[config.mk]
export PLATFORM = asap7
export DESIGN_NAME = sr_display_rx
export DESIGN_NICKNAME = d
export VERILOG_FILES = /design/src/rtl/sr_display_pkg.sv /design/src/rtl/seg_to_bcd.sv /design/src/rtl/sr_display_rx.sv
export SDC_FILE = /design/constraint.sdc
export NUM_CORES = 1
export LEC_CHECK = 0
export BUFFER_PORTS_ARGS = -buffer_cell BUFx2_ASAP7_75t_R
export CORE_MARGIN = 1.5
export CORE_UTILIZATION = 45
export CORNER = BC
export DETAILED_ROUTE_END_ITERATION = 10
export PLACE_DENSITY = 0.67
export SLEW_MARGIN = 25
export SYNTH_ARGS = -nofsm -noshare
export SYNTH_HDL_FRONTEND = slang
export SYNTH_SLANG_ARGS = --single-unit
[constraint.sdc]
# times in ps, capacitances in fF
create_clock -name i_clk -period 227 [get_ports i_clk]
set_input_delay 56.75 -clock i_clk [delete_from_list [all_inputs] [get_ports i_clk]]
set_output_delay 56.75 -clock i_clk [all_outputs]
set_load 3 [all_outputs]
[src/rtl/sr_display_pkg.sv]
// Shared constants for the serial 7-segment display receiver: segment table,
// bad-digit code and default frame length.
package sr_display_pkg;

  localparam int unsigned NUM_DIGITS_DEF = 6;
  localparam int unsigned SEG_W          = 8;
  localparam int unsigned DIGIT_W        = 4;
  localparam int unsigned NUM_PATTERNS   = 10;

  localparam logic [DIGIT_W-1:0] DIGIT_BAD = 4'hF;

  // Segment patterns for digits 0..9, bit 0 = segment a, bit 6 = segment g.
  localparam logic [6:0] SEG_TABLE [NUM_PATTERNS] = '{
    7'h3F, 7'h06, 7'h5B, 7'h4F, 7'h66,
    7'h6D, 7'h7D, 7'h07, 7'h7F, 7'h6F
  };

endpackage

[src/rtl/seg_to_bcd.sv]
// Combinational 7-segment pattern to BCD decoder; the decimal point bit is ignored.
module seg_to_bcd
  import sr_display_pkg::*;
(
  input  logic [SEG_W-1:0]   seg,
  output logic [DIGIT_W-1:0] digit_c,
  output logic               match_c
);

  logic unused_dp;
  assign unused_dp = seg[SEG_W-1];

  always_comb begin
    digit_c = DIGIT_BAD;
    match_c = 1'b0;
    for (int i = 0; i < int'(NUM_PATTERNS); i++) begin
      if (seg[6:0] == SEG_TABLE[i]) begin
        digit_c = DIGIT_W'(i);
        match_c = 1'b1;
      end
    end
  end

endmodule

[src/rtl/sr_display_rx.sv]
// Receiver for a shift-register driven 7-segment display: synchronizes the serial
// bus, assembles latched bytes into digits and publishes complete time frames.
module sr_display_rx
  import sr_display_pkg::*;
#(
  parameter int unsigned IDLE_CYCLES = 1024,
  parameter int unsigned NUM_DIGITS  = NUM_DIGITS_DEF
) (
  input  logic                    i_clk,
  input  logic                    i_rst_n,
  input  logic                    i_sclk,
  input  logic                    i_sdata,
  input  logic                    i_slatch,
  output logic [SEG_W-1:0]        o_seg,
  output logic [DIGIT_W-1:0]      o_digit,
  output logic [2:0]              o_idx,
  output logic                    o_valid,
  output logic [4*NUM_DIGITS-1:0] o_bcd,
  output logic                    o_frame,
  output logic                    o_err
);

  localparam int unsigned BCD_W  = 4 * NUM_DIGITS;
  localparam int unsigned IDLE_W = $clog2(IDLE_CYCLES + 1);
  localparam logic [2:0]        LAST_SLOT = 3'(NUM_DIGITS - 1);
  localparam logic [IDLE_W-1:0] IDLE_LAST = IDLE_W'(IDLE_CYCLES - 1);
  localparam logic [IDLE_W-1:0] IDLE_MAX  = IDLE_W'(IDLE_CYCLES);

  logic [1:0]         sclk_sync, sdata_sync, slatch_sync;
  logic               sclk_prev, slatch_prev;
  logic               sclk_rise_c, slatch_rise_c;
  logic               sclk_ev_q, latch_ev_q, sdata_q;
  logic [SEG_W-1:0]   sr, sr_nxt;
  logic [3:0]         bit_cnt, cnt_nxt;
  logic [2:0]         slot;
  logic [IDLE_W-1:0]  idle_cnt;
  logic [BCD_W-1:0]   stage, stage_nxt;
  logic               commit_c, bad_cnt_c, idle_hit_c, last_slot_c;
  logic [DIGIT_W-1:0] dec_digit;
  logic               dec_match;

  assign sclk_rise_c   = sclk_sync[1] & ~sclk_prev;
  assign slatch_rise_c = slatch_sync[1] & ~slatch_prev;

  // Synchronizers plus one registered event stage; sets the fixed pin-to-valid latency.
  always_ff @(posedge i_clk or negedge i_rst_n) begin
    if (!i_rst_n) begin
      sclk_sync   <= '0;
      sdata_sync  <= '0;
      slatch_sync <= '0;
      sclk_prev   <= 1'b0;
      slatch_prev <= 1'b0;
      sclk_ev_q   <= 1'b0;
      latch_ev_q  <= 1'b0;
      sdata_q     <= 1'b0;
    end else begin
      sclk_sync   <= {sclk_sync[0], i_sclk};
      sdata_sync  <= {sdata_sync[0], i_sdata};
      slatch_sync <= {slatch_sync[0], i_slatch};
      sclk_prev   <= sclk_sync[1];
      slatch_prev <= slatch_sync[1];
      sclk_ev_q   <= sclk_rise_c;
      latch_ev_q  <= slatch_rise_c;
      sdata_q     <= sdata_sync[1];
    end
  end

  // A shift coinciding with a latch is applied first, so the latch sees that bit.
  always_comb begin
    sr_nxt    = sr;
    cnt_nxt   = bit_cnt;
    stage_nxt = stage;
    if (sclk_ev_q) begin
      sr_nxt = {sr[6:0], sdata_q};
      if (bit_cnt != 4'd15) cnt_nxt = bit_cnt + 4'd1;
    end
    commit_c    = latch_ev_q && (cnt_nxt == 4'd8);
    bad_cnt_c   = latch_ev_q && (cnt_nxt != 4'd8);
    idle_hit_c  = !sclk_ev_q && (idle_cnt == IDLE_LAST);
    last_slot_c = (slot == LAST_SLOT);
    for (int i = 0; i < int'(NUM_DIGITS); i++) begin
      if (slot == 3'(i)) stage_nxt[i*4 +: 4] = dec_digit;
    end
  end

  seg_to_bcd u_seg_to_bcd (
    .seg     (sr_nxt),
    .digit_c (dec_digit),
    .match_c (dec_match)
  );

  // Byte assembly, slot tracking and idle resync.
  always_ff @(posedge i_clk or negedge i_rst_n) begin
    if (!i_rst_n) begin
      sr       <= '0;
      bit_cnt  <= '0;
      slot     <= '0;
      idle_cnt <= '0;
      stage    <= '0;
    end else begin
      sr <= sr_nxt;
      if (latch_ev_q || idle_hit_c) bit_cnt <= '0;
      else                          bit_cnt <= cnt_nxt;

      if (sclk_ev_q)                 idle_cnt <= '0;
      else if (idle_cnt != IDLE_MAX) idle_cnt <= idle_cnt + IDLE_W'(1);

      if (idle_hit_c)       slot <= '0;
      else if (commit_c)    slot <= last_slot_c ? 3'd0 : slot + 3'd1;

      if (commit_c) stage <= stage_nxt;
    end
  end

  // Published outputs.
  always_ff @(posedge i_clk or negedge i_rst_n) begin
    if (!i_rst_n) begin
      o_seg   <= '0;
      o_digit <= '0;
      o_idx   <= '0;
      o_valid <= 1'b0;
      o_bcd   <= '0;
      o_frame <= 1'b0;
      o_err   <= 1'b0;
    end else begin
      o_valid <= commit_c;
      o_frame <= commit_c && last_slot_c;
      if (commit_c) begin
        o_seg   <= sr_nxt;
        o_digit <= dec_digit;
        o_idx   <= slot;
        if (last_slot_c) o_bcd <= stage_nxt;
      end
      if (bad_cnt_c || (commit_c && !dec_match)) o_err <= 1'b1;
    end
  end

endmodule

==> flow_metrics.py <==
metrics = {
    "logic_synthesis": {
        "synth_top_flop_cell": "DFFASRHQNx1",
        "synth_cell_types": 32,
        "synthAdderAreaFrac_pct": 0,
        "ys_warn_count": 1,
        "synth-xor-area-share_pct": 0.4854,
        "avgSynthCellArea_um2": 0.1540,
        "yosys.area_share.simple_pct": 19.46,
        "synthArstFlopShare_pct": 100.0,
        "synthesis.area_um2": 66.08,
        "syn_inst": 429,
        "synth_comb_area_leader": "simple AND/OR/NAND/NOR gates",
        "synth-seq-cells": 99,
        "ys_seq_area_share_pct": 56.80,
        "synth-compound-area-share_pct": 15.67,
    },
    "job": {
        "maxCapViolCount": 0,
    },
    "drt": {
        "wl_per_cell_um": 1.590,
        "antenna_left": 0,
        "drt_iter0_markers": 110,
        "wirelength_um": 1105,
        "post-route-drc-count": 0,
        "vias_per_cell": 6.020,
        "via_count": 4184,
        "dr.pass1.iters": 2,
    },
    "final_layout": {
        "nets": 607,
        "antennaDiodeCount": 0,
        "synthToLayoutAreaGrowth_pct": 21.84,
        "post-route-util_pct": 56.03,
        "fillers": 742,
        "layout-drive-gt1-share_pct": 34.43,
    },
    "cts": {
        "clkTransAtPathRegs_ps": 21,
        "clk_path_buf_depth": 2,
        "cts-buffers-inserted": 9,
        "insertion_delay_ps": 49,
        "cts.sinks": 99,
        "cts_tree": "built",
        "h-tree-depth": 3,
        "cts_root_buffer": "BUFx4",
        "holdBufCountCts": 0,
    },
    "global_routing": {
        "overflow": 0,
        "grt_pass1_wl_um": 1799,
        "grt_use_total_pct": 6.050,
        "grt_pass1_vias": 3765,
        "grt_max_degree": 100,
    },
    "sta": {
        "worstMarginPinSlew_ps": 145.4,
        "finalHoldViolCount": 0,
        "max_freq_mhz": 4377,
        "rsz0062_at_grt": "true",
        "slew_headroom_pct": 54.56,
        "hold_ws_ps": 3.712,
        "fin_crit_ps": 228.4,
        "clock_skew_ps": 3.442,
        "fin_ws_ps": -1.443,
        "slew_violations": 0,
        "finalSetupViolations": 4,
        "timing.final.crit_share_pct": 100.6,
    },
    "critical_path": {
        "critPathKind": "register to register",
        "endpoint": "stage[3]",
        "worstPathArrival_ps": 274,
        "critPathLaunch": "sclk_ev_q",
        "setup.worst_path.start_class": "register",
        "ff2ff_path_depth": 7,
        "reg2reg_to": "stage[3]",
        "crit_fanout": 7,
        "r2r_slack_ps": -1,
        "required_ps": 273,
        "critPathCaptureType": "register",
        "r2r_start": "sclk_ev_q",
    },
    "power": {
        "vdd_drop_max_v": 0.004608,
        "power_density_nw_per_um2": 14210,
        "p_leak_nw": 41.85,
    },
    "worst_hold_path": {
        "hold_path.class": "input pin to register",
    },
    "place": {
        "dp_hpwl_um": 796.6,
        "port_buffers": 46,
        "routabilityCongestion": 0.5450,
    },
    "status": {
        "violations": "setup timing",
        "status": "finished, violations left",
    },
    "floorplanning": {
        "initial_utilization_pct": 45.98,
        "die_h_um": 15.12,
        "die_w_um": 15.12,
        "io_pins": 47,
        "dieArea_um2": 228.5,
        "std_cell_rows": 44,
        "coreArea_um2": 143.7,
    },
}
## placed cells by master, fill, tap and decap left out, types with 9 or more instances in the layout
| master | synthesis | final |
|---|---|---|
| BUFx4 | 0 | 9 |
| DFFASRHQNx1 | 99 | 99 |
| OA21x2 | 52 | 52 |
| NAND2x1 | 59 | 59 |
| INVx1 | 62 | 62 |
| BUFx2 | 9 | 48 |
| AND2x2 | 28 | 27 |
| AND3x1 | 9 | 9 |
| OR3x1 | 16 | 14 |
| BUFx3 | 7 | 27 |
| TIEHIx1 | 1 | 99 |
| AO21x1 | 25 | 23 |
## worst max-delay path, cell delays in order, from the launching register on
cell         delay [ps]
DFFASRHQNx1          56
BUFx2                26
AND2x2               17
AO211x2              20
OR3x1                24
OA211x2              28
OA211x2              31
OA21x2               21
## repair_timing
item | in CTS | in global routing
gates resized for setup | 7 | 7
endpoints found under the setup margin | 18 | 35
setup buffers | 2 | 2
cloned | 1 | 2
pin swaps | 2 | 8
## cells by family after synthesis
logic type | count (synthesis)
AOI/OAI and AO/OA | 97
xor gates and xnor gates | 2
buffers and inverters | 87
DFF | 99
other | 1
and+or+nand+nor | 143
## power by group
group,switching (mW),internal [mW]
Combinational,0.137,0.111
Sequential,0.0276,0.451
Clock,0.214,0.205
## synth_stat cells (3+ instances only)
| library cell | number | area share (%) |
|---|---|---|
| OR4x1 | 10 | 1.5 |
| AND3x1 | 9 | 1.2 |
| NAND2x1 | 59 | 7.8 |
| AOI211x1 | 3 | 0.79 |
| BUFx2 | 9 | 0.99 |
| AO21x1 | 25 | 3.3 |
| OR2x2 | 7 | 0.93 |
| INVx2 | 4 | 0.35 |
| AOI21x1 | 3 | 0.53 |
| OA21x2 | 52 | 8.0 |
| AND2x2 | 28 | 3.7 |
| INVx1 | 62 | 4.1 |
| OAI21x1 | 4 | 0.71 |
| DFFASRHQNx1 | 99 | 57 |
| AND4x1 | 3 | 0.46 |
| NOR2x1 | 7 | 0.93 |
| OR3x1 | 16 | 2.1 |
| OA211x2 | 4 | 0.71 |
| BUFx3 | 7 | 0.93 |
## how the worst min path moves through the flow
stage | startpoint | endpoint | slack (ps) | cells past startpoint
after floorplan | sclk_sync[0] | sclk_sync[1] | 31 | 1
after global placement | slatch_sync[0] | slatch_sync[1] | 31 | 1
after detailed placement | slatch_sync[0] | slatch_sync[1] | 31 | 1
after CTS | i_sdata | sdata_sync[0] | 2 | 1
after global routing | i_sdata | sdata_sync[0] | 0.01 | 1
final | i_sdata | sdata_sync[0] | 4 | 1
## final cells by class
class                   count  area [um2]  share of cell area, %
flip-flops and latches     99       37.53                  46.61
multi-input cells         243       23.79                  29.55
repair buffers             83       7.275                  9.037
tie cells                  99       4.330                  5.378
inverters                  67       3.033                  3.767
well taps                  88       2.566                  3.187
clock buffers              14       1.808                  2.246
clock inverters             2      0.1750                 0.2173
## per-stage QoR
step                instances  cell area (um2)  power (mW)  setup WS (ps)  setup TNS [ps]
floorplan                 527            70.54      0.6715         -12.56          -271.9
global placement          672            77.41      0.7291          2.006               0
detailed placement        672            77.41      0.7319        -0.7884          -2.382
CTS                       691            79.77       1.150        -0.8516          -1.655
global route              695            80.51       1.186         -5.521          -63.22
finish                    695            80.51       1.144         -1.443          -3.479
## registers in the layout, indices dropped and copies added, names as in the netlist, 2 cells and up
name         cells
idle_cnt        11
sclk_sync        2
o_bcd           24
sr               8
stage           20
bit_cnt          4
slatch_sync      2
o_idx            3
sdata_sync       2
o_seg            8
o_digit          4
slot             3
## routing by layer
| layer | global-route usage (%) | wire length [um] | vias to the layer above |
|---|---|---|---|
| M6 | 0 | 0 | 0 |
| M5 | 2.306 | 35 | 0 |
| M3 | 11.76 | 553 | 180 |
| M1 | - | - | 1624 |
| M4 | 1.777 | 74 | 36 |
| M7 | 0 | 0 | - |
| M2 | 13.81 | 442 | 2344 |
Note: power is estimated with default switching activity, not from simulation.
